Note: the PDK is modified. The flow below ran on ASAP7 with modified .lib files, in which the cells' delays, pin capacitances and power were randomly rescaled. The results are therefore not those of the original ASAP7. The other PDK files (.lef, .gds, wire RC) are unchanged.

[src/rtl/multi_digit_ssd_scanner.sv]
// Time-multiplexed seven-segment scanner: NUM_DIGITS hex digits on a shared
// segment bus, with strobed shadow load, per-digit decimal points, optional
// leading-zero blanking and 16-level PWM brightness per digit slot.
module multi_digit_ssd_scanner #(
   parameter int unsigned NUM_DIGITS     = 8,
   parameter int unsigned REFRESH_DIV    = 16384,
   parameter bit          SEG_ACTIVE_LOW = 1'b1,
   parameter bit          SEL_ACTIVE_LOW = 1'b1
) (
   input  logic                      clk,
   input  logic                      rstn,
   input  logic [4*NUM_DIGITS-1:0]   din,
   input  logic [NUM_DIGITS-1:0]     dp_in,
   input  logic                      blank_lz,
   input  logic                      din_valid,
   input  logic [3:0]                brightness,
   output logic [6:0]                dout,
   output logic                      dp,
   output logic [NUM_DIGITS-1:0]     sel
);

   localparam int unsigned PRE_CNT = REFRESH_DIV / 16;
   localparam int unsigned PRE_W   = (PRE_CNT > 1) ? $clog2(PRE_CNT) : 1;
   localparam int unsigned DIG_W   = (NUM_DIGITS > 1) ? $clog2(NUM_DIGITS) : 1;

   localparam logic [6:0]            SEG_OFF = SEG_ACTIVE_LOW ? 7'h7F : 7'h00;
   localparam logic                  DP_OFF  = SEG_ACTIVE_LOW;
   localparam logic [NUM_DIGITS-1:0] SEL_OFF = SEL_ACTIVE_LOW ? {NUM_DIGITS{1'b1}}
                                                              : {NUM_DIGITS{1'b0}};

   logic [PRE_W-1:0]        r_pre;
   logic [3:0]              r_phase;
   logic [DIG_W-1:0]        r_digit;
   logic [3:0]              r_bright;
   logic [4*NUM_DIGITS-1:0] r_din_sh;
   logic [NUM_DIGITS-1:0]   r_dp_sh;
   logic                    r_blz_sh;
   logic [6:0]              r_dout;
   logic                    r_dp;
   logic [NUM_DIGITS-1:0]   r_sel;

   logic                    w_pre_wrap;
   logic                    w_phase_wrap;
   logic                    w_slot_start;
   logic [3:0]              w_bright;
   logic                    w_en;
   logic [3:0]              w_nib;
   logic                    w_dp_sel;
   logic                    w_blank;
   logic [6:0]              w_seg_hi;
   logic [NUM_DIGITS-1:0]   w_sel_hi;

   assign w_pre_wrap   = (r_pre == PRE_W'(PRE_CNT - 1));
   assign w_phase_wrap = w_pre_wrap && (r_phase == 4'hF);
   assign w_slot_start = (r_pre == '0) && (r_phase == 4'h0);
   // The first cycle of a slot already uses the freshly sampled brightness
   assign w_bright     = w_slot_start ? brightness : r_bright;
   assign w_en         = (r_phase < w_bright);

   // Free-running prescaler -> phase -> digit index chain and brightness latch
   always_ff @(posedge clk or negedge rstn) begin
      if (!rstn) begin
         r_pre    <= '0;
         r_phase  <= 4'h0;
         r_digit  <= '0;
         r_bright <= 4'h0;
      end else begin
         r_pre <= w_pre_wrap ? '0 : r_pre + PRE_W'(1);
         if (w_pre_wrap) begin
            r_phase <= r_phase + 4'd1;
         end
         if (w_phase_wrap) begin
            r_digit <= (r_digit == DIG_W'(NUM_DIGITS - 1)) ? '0 : r_digit + DIG_W'(1);
         end
         if (w_slot_start) begin
            r_bright <= brightness;
         end
      end
   end

   // Shadow registers captured only on the load strobe, so the scan never tears
   always_ff @(posedge clk or negedge rstn) begin
      if (!rstn) begin
         r_din_sh <= '0;
         r_dp_sh  <= '0;
         r_blz_sh <= 1'b0;
      end else if (din_valid) begin
         r_din_sh <= din;
         r_dp_sh  <= dp_in;
         r_blz_sh <= blank_lz;
      end
   end

   // Select current digit's nibble/dp, leading-zero blank flag and one-hot enable
   always_comb begin : p_digit_sel
      logic v_zero_above;
      w_nib        = 4'h0;
      w_dp_sel     = 1'b0;
      w_blank      = 1'b0;
      w_sel_hi     = '0;
      v_zero_above = 1'b1;
      for (int i = int'(NUM_DIGITS) - 1; i >= 0; i--) begin
         v_zero_above = v_zero_above && (r_din_sh[4*i +: 4] == 4'h0);
         if (r_digit == DIG_W'(i)) begin
            w_nib       = r_din_sh[4*i +: 4];
            w_dp_sel    = r_dp_sh[i];
            w_blank     = r_blz_sh && v_zero_above && (i != 0);
            w_sel_hi[i] = w_en;
         end
      end
   end

   // Hex to seven-segment decode, active-high {g,f,e,d,c,b,a}
   always_comb begin
      w_seg_hi = 7'h00;
      case (w_nib)
         4'h0: w_seg_hi = 7'h3F;
         4'h1: w_seg_hi = 7'h06;
         4'h2: w_seg_hi = 7'h5B;
         4'h3: w_seg_hi = 7'h4F;
         4'h4: w_seg_hi = 7'h66;
         4'h5: w_seg_hi = 7'h6D;
         4'h6: w_seg_hi = 7'h7D;
         4'h7: w_seg_hi = 7'h07;
         4'h8: w_seg_hi = 7'h7F;
         4'h9: w_seg_hi = 7'h6F;
         4'hA: w_seg_hi = 7'h77;
         4'hB: w_seg_hi = 7'h7C;
         4'hC: w_seg_hi = 7'h39;
         4'hD: w_seg_hi = 7'h5E;
         4'hE: w_seg_hi = 7'h79;
         default: w_seg_hi = 7'h71;
      endcase
   end

   // Registered pin drive; segments and dp forced off whenever the digit is dark
   always_ff @(posedge clk or negedge rstn) begin
      if (!rstn) begin
         r_sel  <= SEL_OFF;
         r_dout <= SEG_OFF;
         r_dp   <= DP_OFF;
      end else begin
         r_sel  <= SEL_ACTIVE_LOW ? ~w_sel_hi : w_sel_hi;
         r_dout <= (w_en && !w_blank) ? (SEG_ACTIVE_LOW ? ~w_seg_hi : w_seg_hi) : SEG_OFF;
         r_dp   <= (w_en && w_dp_sel) ? ~DP_OFF : DP_OFF;
      end
   end

   assign dout = r_dout;
   assign dp   = r_dp;
   assign sel  = r_sel;

endmodule

[config.mk]
export PLATFORM = asap7
export DESIGN_NAME = multi_digit_ssd_scanner
export DESIGN_NICKNAME = d
export VERILOG_FILES = /design/src/rtl/multi_digit_ssd_scanner.sv
export SDC_FILE = /design/constraint.sdc
export NUM_CORES = 1
export LEC_CHECK = 0
export BUFFER_PORTS_ARGS = -buffer_cell BUFx3_ASAP7_75t_R
export CAP_MARGIN = 20
export CORE_MARGIN = 3
export CORE_UTILIZATION = 55
export CORNER = TC
export DETAILED_ROUTE_END_ITERATION = 7
export PLACE_DENSITY = 0.78
export RECOVER_POWER = 50
export SYNTH_ARGS = -nofsm -noshare
export SYNTH_HDL_FRONTEND = slang
export SYNTH_SLANG_ARGS = --single-unit
export TC_NLDM_LIB_FILES = /design/modified/asap7sc7p5t_AO_RVT_TT_nldm_211120.lib /design/modified/asap7sc7p5t_INVBUF_RVT_TT_nldm_220122.lib /design/modified/asap7sc7p5t_OA_RVT_TT_nldm_211120.lib /design/modified/asap7sc7p5t_SIMPLE_RVT_TT_nldm_211120.lib /design/modified/asap7sc7p5t_SEQ_RVT_TT_nldm_220123.lib
export TNS_END_PERCENT = 100
[constraint.sdc]
# times in ps, capacitances in fF
create_clock -name clk -period 450 [get_ports clk]
set_input_delay 22.5 -clock clk [delete_from_list [all_inputs] [get_ports clk]]
set_output_delay 22.5 -clock clk [all_outputs]
set_load 5 [all_outputs]
[asap7_excerpts/config.mk]
# Some lines of asap7/config.mk
# A value set with ?= is a default, which the design's own settings replace.
export DONT_USE_CELLS          = *x1p*_ASAP7* *xp*_ASAP7*
export DONT_USE_CELLS          += SDF* ICG*
export IO_PLACER_H             ?= M4
export IO_PLACER_V             ?= M5
export PLACE_DENSITY ?= 0.60
export MIN_ROUTING_LAYER       ?= M2
export MIN_CLK_ROUTING_LAYER   ?= M4
export MAX_ROUTING_LAYER       ?= M7
[asap7_excerpts/tech.lef]
# Some lines of asap7/lef/asap7_tech_1x_201209.lef
LAYER M1
  TYPE ROUTING ;
  DIRECTION VERTICAL ;
  PITCH 0.036 ;
  WIDTH 0.018 ;
END M1
LAYER M2
  TYPE ROUTING ;
  DIRECTION HORIZONTAL ;
  WIDTH 0.018 ;
  PITCH 0.045 0.036 ;
END M2
LAYER M3
  TYPE ROUTING ;
  DIRECTION VERTICAL ;
  PITCH 0.036 ;
  WIDTH 0.018 ;
END M3
LAYER M4
  TYPE ROUTING ;
  DIRECTION HORIZONTAL ;
  PITCH 0.048 ;
  WIDTH 0.024 ;
END M4
LAYER M5
  TYPE ROUTING ;
  DIRECTION VERTICAL ;
  PITCH 0.048 ;
  WIDTH 0.024 ;
END M5
LAYER M6
  TYPE ROUTING ;
  DIRECTION HORIZONTAL ;
  PITCH 0.064 ;
  WIDTH 0.032 ;
END M6
LAYER M7
  TYPE ROUTING ;
  DIRECTION VERTICAL ;
  PITCH 0.064 ;
  WIDTH 0.032 ;
  TYPE ROUTING ;
  DIRECTION VERTICAL ;
END M7
# Some lines of asap7/lef/asap7sc7p5t_28_R_1x_220121a.lef
SITE asap7sc7p5t
  CLASS CORE ;
  SIZE 0.054 BY 0.270 ;
END asap7sc7p5t
[asap7_excerpts/setRC.tcl]
# Some lines of asap7/setRC.tcl
# Resistance in kohm and capacitance in fF, per um of wire. Final timing uses extracted values instead.
set_layer_rc -layer M2 -resistance 4.62311E-02 -capacitance 1.84542E-01
set_layer_rc -layer M3 -resistance 3.63251E-02 -capacitance 1.53955E-01
set_layer_rc -layer M4 -resistance 2.03083E-02 -capacitance 1.89434E-01
set_layer_rc -layer M5 -resistance 1.93005E-02 -capacitance 1.71593E-01
set_layer_rc -layer M6 -resistance 1.18619E-02 -capacitance 1.76146E-01
set_layer_rc -layer M7 -resistance 1.25311E-02 -capacitance 1.47030E-01
set_wire_rc -signal -resistance 3.23151E-02 -capacitance 1.73323E-01
set_wire_rc -clock -resistance 5.13971E-02 -capacitance 1.44549E-01
[asap7_excerpts/modified/cells.lib]
/* Modified .lib (not the original ASAP7 values) */
/* Excerpt of the modified library that the flow read. It holds, for a selection of cell families,
   the type with the most total area after synthesis of the first run. It also covers part of the
   worst setup path after synthesis of the first run. Some of that path's arcs have their delay
   table, with only the index points near the path's slews and loads. Where several tables fit an
   arc's edges, the slowest sets its delay; tables that set no delay on this path are left out.
   Further tables are examples, with their first few index points only. All files have the units and
   conditions of the first. Everything else is left out. */
/* /design/modified/asap7sc7p5t_AO_RVT_TT_nldm_211120.lib (modified) */
library (asap7sc7p5t_AO_RVT_TT_nldm_211120) {
  delay_model : table_lookup;
  capacitive_load_unit (1,ff);
  leakage_power_unit : "1pW";
  time_unit : "1ps";
  voltage_unit : "1V";
  input_threshold_pct_fall : 50;
  input_threshold_pct_rise : 50;
  nom_voltage : 0.7;
  output_threshold_pct_fall : 50;
  output_threshold_pct_rise : 50;
  slew_lower_threshold_pct_fall : 10;
  slew_lower_threshold_pct_rise : 10;
  slew_upper_threshold_pct_fall : 90;
  slew_upper_threshold_pct_rise : 90;
  lu_table_template (delay_template_7x7_x1) {
    variable_1 : input_net_transition;
    variable_2 : total_output_net_capacitance;
  }
  power_lut_template (power_template_7x7_x1) {
    variable_1 : input_transition_time;
    variable_2 : total_output_net_capacitance;
  }
  cell (AO21x1_ASAP7_75t_R) {
    area : 0.08748;
    leakage_power () {
      value : 54.5999;
    }
    pin (Y) {
      direction : output;
      function : "(A1 * A2) + (B)";
      max_capacitance : 46.08;
      timing () {
        related_pin : "A1";
        timing_sense : positive_unate;
        timing_type : combinational;
        cell_rise (delay_template_7x7_x1) {
          index_1 ("5, 10, 20");
          index_2 ("0.72, 1.44");
          values ( \
            "11.1068, 13.2868", \
            "11.8448, 14.0237", \
            "13.2005, 15.3817" \
          );
        }
      }
      internal_power () {
        related_pin : "B";
        when : "(!A1 * !A2)";
        rise_power (power_template_7x7_x1) {
          index_1 ("5, 10, 20");
          index_2 ("0.72, 1.44, 2.88");
          values ( \
            "0.113201, 0.117741, 0.121458", \
            "0.108541, 0.112825, 0.116679", \
            "0.103976, 0.107587, 0.11245" \
          );
        }
      }
    }
    pin (A1) {
      direction : input;
      capacitance : 0.683911;
    }
    pin (A2) {
      direction : input;
      capacitance : 0.701125;
    }
    pin (B) {
      direction : input;
      capacitance : 0.702007;
    }
  }
}
/* /design/modified/asap7sc7p5t_INVBUF_RVT_TT_nldm_220122.lib (modified) */
library (asap7sc7p5t_INVBUF_RVT_TT_nldm_211120) {
  lu_table_template (delay_template_7x7_x1) {
    variable_1 : input_net_transition;
    variable_2 : total_output_net_capacitance;
  }
  cell (BUFx2_ASAP7_75t_R) {
    area : 0.0729;
    leakage_power () {
      value : 61.3917;
    }
    pin (Y) {
      direction : output;
      function : "A";
      max_capacitance : 92.16;
      timing () {
        related_pin : "A";
        timing_sense : positive_unate;
        timing_type : combinational;
        cell_rise (delay_template_7x7_x1) {
          index_1 ("5, 10");
          index_2 ("1.44, 2.88");
          values ( \
            "13.3685, 15.9859", \
            "14.7718, 17.3342" \
          );
        }
      }
    }
    pin (A) {
      direction : input;
      capacitance : 0.480851;
    }
  }
  cell (INVx1_ASAP7_75t_R) {
    area : 0.04374;
    leakage_power () {
      value : 34.788;
    }
    pin (Y) {
      direction : output;
      function : "!A";
      max_capacitance : 46.08;
      timing () {
        related_pin : "A";
        timing_sense : negative_unate;
        timing_type : combinational;
        cell_rise (delay_template_7x7_x1) {
          index_1 ("5, 10, 20");
          index_2 ("0.72, 1.44, 2.88");
          values ( \
            "4.76593, 6.79046, 10.7471", \
            "6.00256, 8.01497, 11.9459", \
            "7.99931, 10.5353, 14.6036" \
          );
        }
      }
    }
    pin (A) {
      direction : input;
      capacitance : 0.669522;
    }
  }
}
/* /design/modified/asap7sc7p5t_OA_RVT_TT_nldm_211120.lib (modified) */
library (asap7sc7p5t_OA_RVT_TT_nldm_211120) {
  lu_table_template (delay_template_7x7_x1) {
    variable_1 : input_net_transition;
    variable_2 : total_output_net_capacitance;
  }
  cell (OA21x2_ASAP7_75t_R) {
    area : 0.10206;
    leakage_power () {
      value : 161.818;
    }
    pin (Y) {
      direction : output;
      function : "(A1 * B) + (A2 * B)";
      max_capacitance : 92.16;
      timing () {
        related_pin : "A1";
        timing_sense : positive_unate;
        timing_type : combinational;
        cell_rise (delay_template_7x7_x1) {
          index_1 ("5, 10");
          index_2 ("1.44, 2.88, 5.76");
          values ( \
            "11.7795, 13.8391, 17.4138", \
            "12.6289, 14.6871, 18.2573" \
          );
        }
      }
    }
    pin (A1) {
      direction : input;
      capacitance : 0.571325;
    }
    pin (A2) {
      direction : input;
      capacitance : 0.602438;
    }
    pin (B) {
      direction : input;
      capacitance : 0.589834;
    }
  }
}
/* /design/modified/asap7sc7p5t_SIMPLE_RVT_TT_nldm_211120.lib (modified) */
library (asap7sc7p5t_SIMPLE_RVT_TT_nldm_211120) {
  lu_table_template (delay_template_7x7_x1) {
    variable_1 : input_net_transition;
    variable_2 : total_output_net_capacitance;
  }
  power_lut_template (power_template_7x7_x1) {
    variable_1 : input_transition_time;
    variable_2 : total_output_net_capacitance;
  }
  cell (AND2x2_ASAP7_75t_R) {
    area : 0.08748;
    leakage_power () {
      value : 76.3909;
    }
    pin (Y) {
      direction : output;
      function : "(A * B)";
      max_capacitance : 92.16;
      timing () {
        related_pin : "A";
        timing_sense : positive_unate;
        timing_type : combinational;
        cell_rise (delay_template_7x7_x1) {
          index_1 ("5, 10, 20");
          index_2 ("1.44, 2.88, 5.76");
          values ( \
            "18.6405, 22.0778, 28.0498", \
            "19.8025, 23.2294, 29.2244", \
            "22.017, 25.4381, 31.4177" \
          );
        }
      }
    }
    pin (A) {
      direction : input;
      capacitance : 0.512326;
    }
    pin (B) {
      direction : input;
      capacitance : 0.557901;
    }
  }
  cell (MAJx2_ASAP7_75t_R) {
    area : 0.13122;
    leakage_power () {
      value : 86.522;
    }
    pin (Y) {
      direction : output;
      function : "(A * B) + (A * C) + (B * C)";
      max_capacitance : 92.16;
      timing () {
        related_pin : "A";
        timing_sense : positive_unate;
        timing_type : combinational;
        cell_rise (delay_template_7x7_x1) {
          index_1 ("5, 10, 20");
          index_2 ("1.44, 2.88");
          values ( \
            "13.302, 15.6624", \
            "14.2074, 16.5631", \
            "16.193, 18.5395" \
          );
        }
      }
    }
    pin (A) {
      direction : input;
      capacitance : 0.741046;
    }
    pin (B) {
      direction : input;
      capacitance : 1.39836;
    }
    pin (C) {
      direction : input;
      capacitance : 1.18917;
    }
  }
  cell (NAND2x1_ASAP7_75t_R) {
    area : 0.08748;
    leakage_power () {
      value : 80.2872;
    }
    pin (Y) {
      direction : output;
      function : "(!A) + (!B)";
      max_capacitance : 46.08;
      timing () {
        related_pin : "A";
        timing_sense : negative_unate;
        timing_type : combinational;
        cell_rise (delay_template_7x7_x1) {
          index_1 ("5, 10");
          index_2 ("0.72, 1.44");
          values ( \
            "6.33003, 8.13819", \
            "7.37642, 9.24394" \
          );
        }
      }
    }
    pin (A) {
      direction : input;
      capacitance : 1.0694;
    }
    pin (B) {
      direction : input;
      capacitance : 1.06956;
    }
  }
  cell (NOR2x1_ASAP7_75t_R) {
    area : 0.08748;
    leakage_power () {
      value : 56.6233;
    }
    pin (Y) {
      direction : output;
      function : "(!A * !B)";
      max_capacitance : 46.08;
      timing () {
        related_pin : "A";
        timing_sense : negative_unate;
        timing_type : combinational;
        cell_rise (delay_template_7x7_x1) {
          index_1 ("5, 10");
          index_2 ("0.72, 1.44, 2.88");
          values ( \
            "8.16661, 10.6354, 15.4988", \
            "9.48967, 11.9779, 16.8667" \
          );
        }
      }
      internal_power () {
        related_pin : "B";
        rise_power (power_template_7x7_x1) {
          index_1 ("5, 10");
          index_2 ("0.72, 1.44, 2.88");
          values ( \
            "0.25317, 0.258132, 0.261697", \
            "0.245144, 0.252778, 0.254896" \
          );
        }
      }
    }
    pin (A) {
      direction : input;
      capacitance : 1.22166;
    }
    pin (B) {
      direction : input;
      capacitance : 1.24096;
    }
  }
  cell (OR2x2_ASAP7_75t_R) {
    area : 0.08748;
    pin (Y) {
      direction : output;
      function : "(A) + (B)";
      max_capacitance : 92.16;
      timing () {
        related_pin : "B";
        timing_sense : positive_unate;
        timing_type : combinational;
        cell_fall (delay_template_7x7_x1) {
          index_1 ("5, 10, 20, 40");
          index_2 ("1.44, 2.88");
          values ( \
            "13.1893, 15.1845", \
            "13.9772, 15.963", \
            "15.8466, 17.8327", \
            "19.2943, 21.3103" \
          );
        }
      }
    }
    pin (A) {
      direction : input;
      capacitance : 0.456045;
    }
    pin (B) {
      direction : input;
      capacitance : 0.468688;
    }
  }
  cell (OR3x1_ASAP7_75t_R) {
    area : 0.08748;
    leakage_power () {
      value : 91.8714;
    }
    pin (Y) {
      direction : output;
      function : "(A) + (B) + (C)";
      max_capacitance : 46.08;
      timing () {
        related_pin : "C";
        timing_sense : positive_unate;
        timing_type : combinational;
        cell_fall (delay_template_7x7_x1) {
          index_1 ("10, 20, 40");
          index_2 ("1.44, 2.88, 5.76");
          values ( \
            "18.9491, 22.4002, 28.3524", \
            "20.1575, 23.5943, 29.566", \
            "22.317, 25.7776, 31.7325" \
          );
        }
      }
    }
    pin (A) {
      direction : input;
      capacitance : 0.532358;
    }
    pin (B) {
      direction : input;
      capacitance : 0.497756;
    }
    pin (C) {
      direction : input;
      capacitance : 0.498013;
    }
  }
  cell (OR5x1_ASAP7_75t_R) {
    area : 0.11664;
    pin (Y) {
      direction : output;
      function : "(A) + (B) + (C) + (D) + (E)";
      max_capacitance : 46.08;
      timing () {
        related_pin : "E";
        timing_sense : positive_unate;
        timing_type : combinational;
        cell_fall (delay_template_7x7_x1) {
          index_1 ("10, 20, 40");
          index_2 ("0.72, 1.44, 2.88, 5.76, 11.52");
          values ( \
            "26.9875, 29.6096, 33.8354, 40.7149, 52.612", \
            "28.0806, 30.7057, 34.9281, 41.8065, 53.7146", \
            "29.9543, 32.5874, 36.8038, 43.6813, 55.5849" \
          );
        }
      }
    }
    pin (A) {
      direction : input;
      capacitance : 0.464995;
    }
    pin (B) {
      direction : input;
      capacitance : 0.4227;
    }
    pin (C) {
      direction : input;
      capacitance : 0.421205;
    }
    pin (D) {
      direction : input;
      capacitance : 0.421772;
    }
    pin (E) {
      direction : input;
      capacitance : 0.45535;
    }
  }
  cell (TIEHIx1_ASAP7_75t_R) {
    area : 0.04374;
    leakage_power () {
      value : 0.719003;
    }
    pin (H) {
      direction : output;
      function : "1";
    }
  }
  cell (XNOR2x1_ASAP7_75t_R) {
    area : 0.17496;
    pin (Y) {
      direction : output;
      function : "(A * B) + (!A * !B)";
      max_capacitance : 46.08;
      timing () {
        related_pin : "B";
        timing_sense : negative_unate;
        timing_type : combinational;
        when : "!A";
        cell_rise (delay_template_7x7_x1) {
          index_1 ("5, 10");
          index_2 ("0.72, 1.44");
          values ( \
            "7.18818, 9.25641", \
            "8.16699, 10.2441" \
          );
        }
      }
    }
    pin (A) {
      direction : input;
      capacitance : 1.74749;
    }
    pin (B) {
      direction : input;
      capacitance : 1.7438;
    }
  }
  cell (XOR2x2_ASAP7_75t_R) {
    area : 0.16038;
    leakage_power () {
      value : 198.615;
    }
    pin (Y) {
      direction : output;
      function : "(A * !B) + (!A * B)";
      max_capacitance : 92.16;
    }
    pin (A) {
      direction : input;
      capacitance : 1.05896;
    }
    pin (B) {
      direction : input;
      capacitance : 1.11784;
    }
  }
}
/* /design/modified/asap7sc7p5t_SEQ_RVT_TT_nldm_220123.lib (modified) */
library (asap7sc7p5t_SEQ_RVT_TT_nldm_220123) {
  lu_table_template (delay_template_7x7) {
    variable_1 : input_net_transition;
    variable_2 : total_output_net_capacitance;
  }
  power_lut_template (passive_power_template_7x1) {
    variable_1 : input_transition_time;
  }
  cell (DFFASRHQNx1_ASAP7_75t_R) {
    area : 0.37908;
    leakage_power () {
      value : 126.964;
    }
    pin (QN) {
      direction : output;
      function : "IQN";
      max_capacitance : 46.08;
      timing () {
        related_pin : "CLK";
        timing_sense : non_unate;
        timing_type : rising_edge;
        cell_fall (delay_template_7x7) {
          index_1 ("5, 10");
          index_2 ("2.88, 5.76");
          values ( \
            "47.7234, 57.2582", \
            "48.9512, 58.4859" \
          );
        }
      }
    }
    pin (CLK) {
      direction : input;
      capacitance : 0.388835;
      internal_power () {
        when : "(!D * !RESETN * !SETN * !QN)";
        rise_power (passive_power_template_7x1) {
          index_1 ("5, 10");
          values ( \
            "0.224292, 0.221851" \
          );
        }
      }
    }
    pin (D) {
      direction : input;
      capacitance : 0.47181;
    }
    pin (RESETN) {
      direction : input;
      capacitance : 0.621424;
    }
    pin (SETN) {
      direction : input;
      capacitance : 0.906738;
    }
    ff (IQN,IQNN) {
      clear : "!SETN";
      clocked_on : "CLK";
      next_state : "!D";
      preset : "!RESETN";
    }
  }
}
Results with the modified .lib:
# Use of the excerpt's cells after synthesis of the first run
# synth_cell_usage
lib_cell	count	area_um2
DFFASRHQNx1	78	29.568
AO21x1	46	4.024
NOR2x1	38	3.324
AND2x2	36	3.149
NAND2x1	25	2.187
INVx1	37	1.618
OR3x1	18	1.575
OA21x2	12	1.225
XOR2x2	6	0.962
BUFx2	11	0.802
OR2x2	5	0.437
MAJx2	3	0.394
OR5x1	2	0.233
XNOR2x1	1	0.175
TIEHIx1	1	0.044
types not in the excerpt (25)	82	10.016
total	401	59.734

# Worst setup path after synthesis of the first run, arc by arc
# OpenSTA, ideal clock, no wires.
# synth_launch
path_type	flip-flop to flip-flop
launch_clock_arrival_ps	0.0
# synth_path_arcs
lib_cell	arc	edge_in_out	input_slew_ps	load_cap_fF	arc_delay_ps
DFFASRHQNx1	CLK -> QN	rise -> fall	0.0	4.10	50.5
OR5x1	E -> Y	fall -> fall	32.6	3.04	36.5
OR5x1	E -> Y	fall -> fall	18.9	2.59	34.0
OR3x1	C -> Y	fall -> fall	17.2	2.94	23.4
OR3x1	C -> Y	fall -> fall	15.5	2.94	23.2
OR3x1	C -> Y	fall -> fall	15.5	1.93	20.8
OR2x2	B -> Y	fall -> fall	11.6	1.74	14.7
XNOR2x1	B -> Y	fall -> rise	7.1	0.47	6.9
# synth_capture
arrival_time_ps	209.9
t_required_ps	436.3
slack_ps	226.4

Results with the modified .lib:
==> run_results.csv, run 1 <==
group,metric,value,unit
outcome,status,"finished, final reports clean",
sta,finalCritPeriodShare,71.64,%
logic_synthesis,yosysSeqAreaShare,49.50,%
sta,tns,0,ps
power,max-vdd-ir-drop,2400,uV
power,clkPwrFrac,30.2,%
power,switching_share,34.78,%
logic_synthesis,yosysUniqueCellTypes,40,
global_routing,grt_pass1_wl,2.040,mm
sta,worstMarginPinSlew,261.3,ps
logic_synthesis,yosys.area.top_type,"DFFASRHQNx1",
place,dpl.hpwl,926.9,um
logic_synthesis,synth_area_leaders,"DFFASRHQNx1 49%, AO21x1 6.7%, NOR2x1 5.6%",
place,port_buffers,63,
die,rows,37,
cts,numCtsBuffers,9,
layout,synthToLayoutAreaGrowth,27.48,%
logic_synthesis,ys.flop_type,"DFFASRHQNx1",
power,comb_power_share,24.0,%
detailed_routing,vias_per_cell,6.565,
power,p_sw,0.1165,mW
layout,drive_above_1_share,38.11,%
cts,cts_buffer_depth,2,
power,p_per_area,4398,nW/um^2
cts,clockRootBuffer,"BUFx2",
place,place_congestion,0.5867,
logic_synthesis,synthCells,401,
sta,maxSlewHeadroom,18.33,%
logic_synthesis,yosys_warnings,1,
worst_setup_path,cp_top_family,"simple AND/OR/NAND/NOR gates",
sta,finalHoldViolCount,0,
worst_setup_path,path_buf_inv,1,
logic_synthesis,netlist_area,59.73,um^2
sta,finalSetupViolCount,0,
die,pin_count,64,
layout,n_antenna_cell,0,
worst_setup_path,crit_type,"flip-flop to flip-flop",
detailed_routing,drt_iter0_drc,155,
detailed_routing,wl_per_cell,1.891,um
logic_synthesis,synth-seq-cells,78,
detailed_routing,routed-via-count,4517,
cts,clk_latency,48,ps
detailed_routing,wirelength,1.301,mm
layout,final_cell_area,76.15,um^2
sta,rsz0062_at_grt,"false",
sta,fmax,3102,MHz
worst_setup_path,worstPathArrival,366,ps
worst_setup_path,path_cells,"INVx1 -> AND2x2 -> AO32x1 -> NOR3x1 -> XNOR2x2 -> AND2x2 -> OR3x1",
worst_setup_path,cp_slowest_cell,"DFFASRHQNx1",
global_routing,overflow,0,
power,power_frac_seq,45.8,%
detailed_routing,drtAntennaViolNets,0,
global_routing,first_global_vias,4111,
min_path,hp-class,"primary input to flip-flop",
sta,skew,4.772,ps
sta,slew_viol_final,0,
detailed_routing,drt_pre_antenna_iters,4,
run,maxCapViolations,0,
place,postPlaceCellArea,68.83,um^2
worst_setup_path,worstPathMaxFanout,21,
logic_synthesis,synthArstFlopShare,100.0,%
power,p_int,0.2184,mW
worst_setup_path,cp-end-kind,"flip-flop",
global_routing,grt_usage,5.832,%
die,die-area,269.6,um^2
cts,h-tree-depth,3,
cts,cts_setup_buffers,0,
detailed_routing,drc,0,
sta,fin_crit,322.4,ps
die,die_w,16.42,um
logic_synthesis,synth_top_cell_area_share,49.50,%
cts,cts.sinks,78,
logic_synthesis,syn_avg_cell_area,0.1490,um^2
cts,clk_pin_slew_worst_paths,27,ps
cts,cts_tree,"built",
global_routing,grt_max_degree,79,
worst_setup_path,max_stage_delay,94,ps
power,p_leak,30.58,nW
sta,worst_slack,127.6,ps
die,initial_core_util,57.67,%
worst_setup_path,required,493,ps
layout,fin_nets,657,
die,die_h,16.42,um
place,place_ws,136.5,ps
worst_setup_path,start_kind,"flip-flop",
worst_setup_path,crit_top_cell,"AND2x2",
die,core_area,103.6,um^2
[power by group through the flow]
stage,clock network [mW],registers [mW],logic [mW]
finish,0.101,0.153,0.0805
global route,0.109,0.154,0.0852
CTS,0.103,0.153,0.0796
detailed placement,0,0.157,0.0714
global placement,0,0.157,0.0704
floorplan,0,0.155,0.0534
[path summary, 6_finish.rpt]
check | startpoint | to | slack (ps) | cells after the start
setup / recovery | r_digit[1]$_DFFE_PN0P_ | dout[3]$_DFF_PN1_ | 128 | 7
hold / removal | din[30] | r_din_sh[30]$_DFFE_PN0P_ | 9 | 4
setup reg to reg | r_digit[1]$_DFFE_PN0P_ | dout[3]$_DFF_PN1_ | 128 | 7
hold reg to reg | r_blz_sh$_DFFE_PN0P_ | r_blz_sh$_DFFE_PN0P_ | 44 | 2
max in group asynchronous | rstn | sel[7]$_DFF_PN1_ | 340 | 1
min in group asynchronous | rstn | r_din_sh[1]$_DFFE_PN0P_ | 33 | 1
[sequential cells by signal, summed over array words and instances (netlist names)]
signal and cells:
dout 7, dp 1, r_blz_sh 1, r_bright 4
r_digit 3, r_din_sh 32, r_dp_sh 8, r_phase 4
r_pre 10, sel 8
[layer usage]
metal | GRT usage [%] | part of all wire, % | wire length, um | up-vias
M7 | 0 | 0 | 0 | -
M6 | 0 | 0 | 0 | 0
M5 | 2.366 | 5.0 | 65 | 0
M4 | 3.018 | 15 | 199 | 41
M3 | 10.17 | 43 | 560 | 362
M2 | 13.27 | 37 | 475 | 2418
M1 | - | - | - | 1696
[tightest hold or removal path, cell delays in order]
cell and delay, ps:
BUFx2 12, BUFx3 12, BUFx2 13, AO21x1 12
[repair_timing]
item,in CTS,in global routing
hold endpoints to repair,42,3
hold buffers,75,3
gates resized for setup,0,0
[area by class of cell]
class | instances | area [um^2]
sequential | 78 | 29.57
timing repair buffer | 142 | 11.26
tie | 78 | 3.412
tap | 74 | 2.158
clock inverter | 3 | 0.2187
clock buffer | 13 | 1.443
multi-input combinational | 262 | 26.42
fill | 527 | 27.43
inverter | 38 | 1.677
[cells by family (layout without fill, tap and decap cells)]
family / count (synthesis) / count (layout) / share of synthesized area [%]
and+or+nand+nor: 154 / 154 / 23.65
AOI/OAI and AO/OA: 93 / 93 / 16.67
DFF: 78 / 78 / 49.50
buffers and inverters: 60 / 196 / 6.200
xor gates and xnor gates: 12 / 12 / 3.246
adders and majority gates: 3 / 3 / 0.6590
other: 1 / 78 / 0.07322
[per-stage QoR]
stage	util (%)	cells	total power, mW	hold slack, ps
6_report	73.52	688	0.3349	9.151
5_1_grt	73.52	688	0.3486	5.002
2_1_floorplan	-	478	0.2083	3.566
3_5_place_dp	66.46	594	0.2284	37.94
4_1_cts	73.34	685	0.3359	0.2553
3_3_place_gp	66.46	594	0.2273	37.71
[Yosys cell counts (2+ instances only)]
cell and instances:
AND2x2 36, AND3x1 7, AND4x1 8, AND5x1 4
AO21x1 46, AO221x1 10, AO22x1 3, AO32x1 3
AOI21x1 2, AOI22x1 2, BUFx2 11, BUFx3 6
BUFx6f 4, DFFASRHQNx1 78, INVx1 37, MAJx2 3
NAND2x1 25, NOR2x1 38, NOR3x1 2, OA211x2 2
OA21x2 12, OAI21x1 8, OR2x2 5, OR3x1 18
OR4x1 6, OR5x1 2, XNOR2x2 5, XOR2x2 6
[cells in the final DEF (no fill, tap or decap), drive strengths merged]
cell type | synthesis | routed
OR5 | 2 | 2
AOI21 | 2 | 2
OR2 | 6 | 6
TIEHI | 1 | 78
OAI22 | 1 | 1
AND5 | 4 | 4
BUF | 22 | 155
AO221 | 10 | 10
AO22 | 3 | 3
OA211 | 2 | 2
NOR3 | 2 | 2
NOR2 | 38 | 38
OA22 | 1 | 1
OAI21 | 8 | 8
AO222 | 1 | 1
AND2 | 36 | 36
AO21 | 46 | 46
DFFASRHQN | 78 | 78
XNOR2 | 6 | 6
AOI22 | 2 | 2
AO32 | 3 | 3
OR3 | 19 | 19
OA21 | 12 | 12
XOR2 | 6 | 6
AND3 | 7 | 7
INV | 38 | 41
NAND2 | 25 | 25
AND4 | 9 | 9
OR4 | 6 | 6
MAJ | 3 | 3
AO33 | 1 | 1
AOI221 | 1 | 1
No activity file was read; power rests on OpenSTA's default activity.
==> run 2: changes to the inputs <==
Settings changed: ABC_AREA from default to 1.
Clock period 450 ps to 310 ps, I/O delays scaled along.
Results with the modified .lib:
==> run_results.csv, run 2 <==
group,metric,value,unit
sta,worstMarginPinSlew,329.0,ps
sta,rsz0062_at_grt,"false",
logic_synthesis,netlist_area,63.93,um^2
sta,maxSlewHeadroom,-2.805,%
global_routing,first_global_vias,4467,
sta,tns,0,ps
worst_setup_path,rrSetupSlack,97,ps
cts,clockRootBuffer,"BUFx4",
sta,skew,4.588,ps
outcome,status,"finished, violations left",
worst_setup_path,start_kind,"flip-flop",
place,place_ws,102.7,ps
logic_synthesis,synthCells,439,
layout,largest-register,"r_din_sh",
power,p_leak,34.95,nW
detailed_routing,routed-via-count,4509,
logic_synthesis,synth.most_common_cell,"DFFASRHQNx1",
layout,largest_reg_flops,32,
run,maxCapViolations,0,
detailed_routing,drt_iter0_drc,110,
global_routing,overflow,0,
global_routing,grt_usage,5.743,%
power,max-vdd-ir-drop,3261,uV
cts,cts_tree,"built",
power,p_per_area,6387,nW/um^2
die,die_h,16.78,um
sta,finalCritPeriodShare,68.84,%
detailed_routing,vias_per_cell,6.101,
worst_setup_path,worst-r2r-cell-count,10,
sta,finalSetupViolCount,0,
worst_setup_path,worstSetupEndpoint,"dout[3]$_DFF_PN1_",
cts,clk_latency,49,ps
layout,layout_common_cells,"92 x BUFx2, 78 x DFFASRHQNx1, 78 x TIEHIx1, 63 x BUFx3, 51 x INVx1",
place,place_congestion,0.5603,
worst_setup_path,reg2reg_to,"dout[3]$_DFF_PN1_",
layout,drive_above_1_share,33.59,%
cts,cts.sinks,78,
die,die_w,16.78,um
layout,n_antenna_cell,0,
logic_synthesis,synth_area_leaders,"DFFASRHQNx1 46%, AO21x1 6.4%, NOR2x1 6.3%",
die,die-area,281.6,um^2
global_routing,grt_pass1_wl,2.136,mm
min_path,hp-class,"primary input to flip-flop",
cts,post_cts_resized,0,
power,fin_total_pwr,0.5179,mW
worst_setup_path,worstPathArrival,248,ps
die,rows,39,
worst_setup_path,required,344,ps
logic_synthesis,yosysSeqAreaShare,46.25,%
sta,fin_crit,213.4,ps
global_routing,grt_max_degree,79,
cts,cts_setup_buffers,0,
detailed_routing,wl_per_cell,1.760,um
sta,fmax,4686,MHz
logic_synthesis,ys.flop_type,"DFFASRHQNx1",
cts,cts_buffer_depth,2,
worst_setup_path,cp-end-kind,"flip-flop",
logic_synthesis,yosys_warnings,1,
die,pin_count,64,
layout,mostFrequentLayoutCell,"BUFx2",
logic_synthesis,synth_top_cell_area_share,46.25,%
sta,worst_slack,96.61,ps
layout,fillers,573,
logic_synthesis,yosysUniqueCellTypes,32,
layout,fin_nets,704,
detailed_routing,drtAntennaViolNets,0,
cts,clk_pin_slew_worst_paths,17,ps
sta,slew_viol_final,21,
detailed_routing,wirelength,1.301,mm
die,initial_core_util,56.50,%
worst_setup_path,crit_path_start,"r_digit[0]$_DFFE_PN0P_",
layout,largestRegisters,"r_din_sh (32), r_pre (10)",
cts,cts-hold-fix-buffers,89,
cts,h-tree-depth,3,
logic_synthesis,yosys.area.top_type,"DFFASRHQNx1",
worst_setup_path,crit_type,"flip-flop to flip-flop",
logic_synthesis,synthArstFlopShare,100.0,%
logic_synthesis,synth-seq-cells,78,
place,port_buffers,63,
worst_setup_path,worstPathMaxFanout,6,
place,dpl.hpwl,974.4,um
logic_synthesis,syn_avg_cell_area,0.1456,um^2
layout,synthToLayoutAreaGrowth,26.84,%
cts,numCtsBuffers,9,
sta,finalHoldViolCount,0,
logic_synthesis,synthTopCellsByCount,"78 x DFFASRHQNx1, 51 x INVx1, 47 x AO21x1",
outcome,violations,"slew limit",
sta,hold-worst-slack,3.651,ps
detailed_routing,drc,0,
detailed_routing,drt_pre_antenna_iters,4,
die,core_area,113.2,um^2
worst_setup_path,rr_startpoint,"r_digit[0]$_DFFE_PN0P_",
run 2: changes by cell type after synthesis, sizes merged, moves of 7 or more:
cell   previous run  this run
NAND3             0        11
OA21             12         5
OAI21             8        27
OAI22             1        19
NOR2             38        51
NAND2            25        48
AND2             36         1
AO221            10         2
AND4              9         2
OR2               6        19
INV              38        57
run 2: power breakdown:
part,switching [mW],internal (mW)
clock,0.0869,0.0777
sequential,0.0219,0.208
combinational,0.0716,0.0517
total,0.180,0.337
run 2: logic make-up after synthesis:
group / after synthesis / synth area share (%)
AO/OA/AOI/OAI: 107 / 18.34
buffers and inverters: 83 / 8.552
AND/OR/NAND/NOR: 158 / 23.79
XOR/XNOR: 12 / 3.010
flip-flops: 78 / 46.25
other: 1 / 0.06842
run 2: how the worst min path moves through the flow:
stage,from,end,depth (start not counted)
after global routing,brightness[1],r_bright[1]$_DFF_PN0_,5
after detailed placement,dp_in[1],r_dp_sh[1]$_DFFE_PN0P_,2
after CTS,brightness[1],r_bright[1]$_DFF_PN0_,5
after floorplan,rstn,dout[0]$_DFF_PN1_,0
after global placement,din[3],r_din_sh[3]$_DFFE_PN0P_,2
final,brightness[1],r_bright[1]$_DFF_PN0_,5
run 2: area by class of cell:
class                      count  area [um^2]  area share, %
inverter                      57        2.697          3.326
multi-input combinational    277        28.85          35.58
clock inverter                 1      0.07290        0.08990
clock buffer                  15        1.925          2.373
tap                           78        2.274          2.805
sequential                    78        29.57          36.46
tie                           78        3.412          4.207
timing repair buffer         155        12.29          15.16
run 2: metal layers:
| metal | GRT usage (%) | share of wire (%) | wire length, um | vias up |
|---|---|---|---|---|
| M7 | 0 | 0 | 0 | - |
| M6 | 0 | 0 | 0 | 0 |
| M5 | 2.467 | 5.9 | 77 | 2 |
| M4 | 2.346 | 9.8 | 128 | 51 |
| M3 | 11.12 | 49 | 641 | 238 |
| M2 | 12.17 | 35 | 453 | 2451 |
| M1 | - | - | - | 1767 |
run 2: critical path, cell delays in order (launching register included):
cell	delay, ps
DFFASRHQNx1	67
INVx3	15
OR3x1	29
OAI22x1	10
OR2x2	14
NOR2x2	16
OAI21x1	19
OAI22x1	9
INVx1	7
NAND2x1	6
NAND2x1	6
run 2: per-stage QoR:
stage,std cells,util (%),instance area [um^2]
finish,739,71.67,81.09
global route,739,71.67,81.09
CTS,738,71.61,81.04
detailed placement,633,64.12,72.55
global placement,633,64.12,72.55
floorplan,516,-,67.30
==> run 3: changes to the inputs <==
Clock period 310 ps to 200 ps, I/O delays scaled along.
Results with the modified .lib:
==> run_results.csv, run 3 (synthesis results as in run 2) <==
group,metric,value,unit
min_path,hp-class,"primary input to flip-flop",
layout,synthToLayoutAreaGrowth,35.80,%
die,rows,39,
sta,skew,2.876,ps
outcome,status,"finished, final reports clean",
sta,finalSetupViolCount,0,
power,p_per_area,9245,nW/um^2
die,pin_count,64,
sta,finalCritPeriodShare,99.65,%
worst_setup_path,max_stage_delay,44,ps
sta,fmax,5018,MHz
cts,h-tree-depth,3,
sta,hold-worst-slack,1.089,ps
cts,clockRootBuffer,"BUFx4",
worst_setup_path,required,234,ps
layout,largest-register,"r_din_sh",
place,dpl.hpwl,1.038,mm
run,maxCapViolations,0,
sta,rsz0062_at_grt,"true",
sta,worstMarginPinSlew,122.2,ps
place,port_buffers,63,
sta,fin_crit,199.3,ps
detailed_routing,routed-via-count,4859,
place,place_congestion,0.5669,
detailed_routing,drt_pre_antenna_iters,4,
cts,cts.sinks,78,
power,p_leak,39.56,nW
layout,layout_common_cells,"121 x BUFx2, 94 x BUFx3, 78 x DFFASRHQNx1, 78 x TIEHIx1, 51 x INVx1",
detailed_routing,wirelength,1.437,mm
worst_setup_path,cp-end-kind,"flip-flop",
detailed_routing,drc,0,
layout,register_area,29.57,um^2
cts,cts_buffer_depth,2,
place,place_ws,-0.4655,ps
layout,mostFrequentLayoutCell,"BUFx2",
global_routing,grt_pass1_wl,2.265,mm
detailed_routing,vias_per_cell,6.036,
die,die-area,281.6,um^2
die,die_w,16.78,um
sta,worst_slack,0.6981,ps
die,initial_core_util,56.50,%
worst_setup_path,cp_slowest_cell,"DFFASRHQNx1",
sta,slew_viol_final,0,
worst_setup_path,worstPathMaxFanout,5,
worst_setup_path,start_kind,"flip-flop",
layout,fin_nets,770,
worst_setup_path,crit_type,"flip-flop to flip-flop",
layout,n_antenna_cell,0,
cts,cts_tree,"built",
worst_setup_path,path_cells,"BUFx6f -> INVx4 -> OR3x2 -> OAI22x1 -> OR2x2 -> NOR2x2 -> BUFx6f -> OAI21x1 -> AO21x1 -> NAND2x1 -> NAND2x1",
die,die_h,16.78,um
die,core_area,113.2,um^2
cts,clk_pin_slew_worst_paths,17,ps
detailed_routing,drt_iter0_drc,105,
layout,final_util,76.73,%
worst_setup_path,worstPathArrival,233,ps
global_routing,grt_usage,6.106,%
power,max-vdd-ir-drop,5714,uV
layout,multi_input_area,29.04,um^2
cts,clk_latency,47,ps
layout,largest_reg_flops,32,
cts,numCtsBuffers,9,
detailed_routing,wl_per_cell,1.785,um
layout,drive_above_1_share,40.17,%
detailed_routing,drtAntennaViolNets,0,
global_routing,overflow,0,
layout,fillers,535,
global_routing,first_global_vias,4705,
sta,finalHoldViolCount,0,
layout,largestRegisters,"r_din_sh (32), r_pre (10)",
sta,maxSlewHeadroom,61.81,%
global_routing,grt_max_degree,40,
## run 3: cell count changes in the layout (fill, tap and decap cells not counted), moves of 3 or more
cell / delta
BUFx3: +31
BUFx2: +29
BUFx6f: +7
OR3x1: -3
OR3x2: +3
## run 3: layout make-up
| class | instances | area share (%) |
|---|---|---|
| clock buffer | 14 | 1.864 |
| clock inverter | 2 | 0.1511 |
| inverter | 57 | 3.123 |
| multi-input combinational | 277 | 33.45 |
| sequential | 78 | 34.06 |
| tap | 78 | 2.620 |
| tie | 78 | 3.929 |
| timing repair buffer | 221 | 20.81 |
## run 3: path summary, 6_finish.rpt
check	slack, ps	start	endpoint	cells past startpoint
max in group asynchronous	106	rstn	r_din_sh[9]$_DFFE_PN0P_	5
min in group asynchronous	10	rstn	dout[6]$_DFF_PN1_	4
setup / recovery	0.7	r_digit[0]$_DFFE_PN0P_	dout[3]$_DFF_PN1_	11
setup reg to reg	0.7	r_digit[0]$_DFFE_PN0P_	dout[3]$_DFF_PN1_	11
hold reg to reg	44	r_bright[2]$_DFF_PN0_	r_bright[2]$_DFF_PN0_	3
hold / removal	1	din[25]	r_din_sh[25]$_DFFE_PN0P_	4
## run 3: critical path, delay by kind of cell (launching register included)
kind / cells / cell delay (ps)
AND/OR/NAND/NOR: 5 / 69
flip-flops: 1 / 44
buffers and inverters: 3 / 42
AO/OA/AOI/OAI: 3 / 28
## run 3: per-stage QoR
| stage | total power, mW | std cells | TNS [ps] | area (um^2) |
|---|---|---|---|---|
| 2_1_floorplan | 0.4857 | 516 | 0 | 67.30 |
| 3_3_place_gp | 0.5361 | 665 | 0 | 75.58 |
| 3_5_place_dp | 0.5384 | 665 | -0.7618 | 75.58 |
| 4_1_cts | 0.7997 | 792 | 0 | 85.56 |
| 5_1_grt | 0.8327 | 805 | -47.29 | 86.82 |
| 6_report | 0.8027 | 805 | 0 | 86.82 |
## run 3: timing repair
item	in CTS	in global routing
hold endpoints to repair	84	7
setup buffers	1	6
setup endpoints to repair	7	10
resized for setup	1	7
pin swaps	1	11
hold buffers	110	7
## run 3: layer usage
metal | vias to the layer above | GRT usage (%) | wire [um]
M1 | 1899 | - | -
M2 | 2623 | 12.82 | 478
M3 | 283 | 12.33 | 718
M4 | 54 | 2.167 | 156
M5 | 0 | 2.425 | 85
M6 | 0 | 0 | 0
M7 | - | 0 | 0
## run 3: where the power goes
group / total [mW] / switching [mW] / internal (mW)
registers: 0.350 / 0.0285 / 0.322
logic: 0.216 / 0.123 / 0.0929
clock network: 0.237 / 0.137 / 0.0997
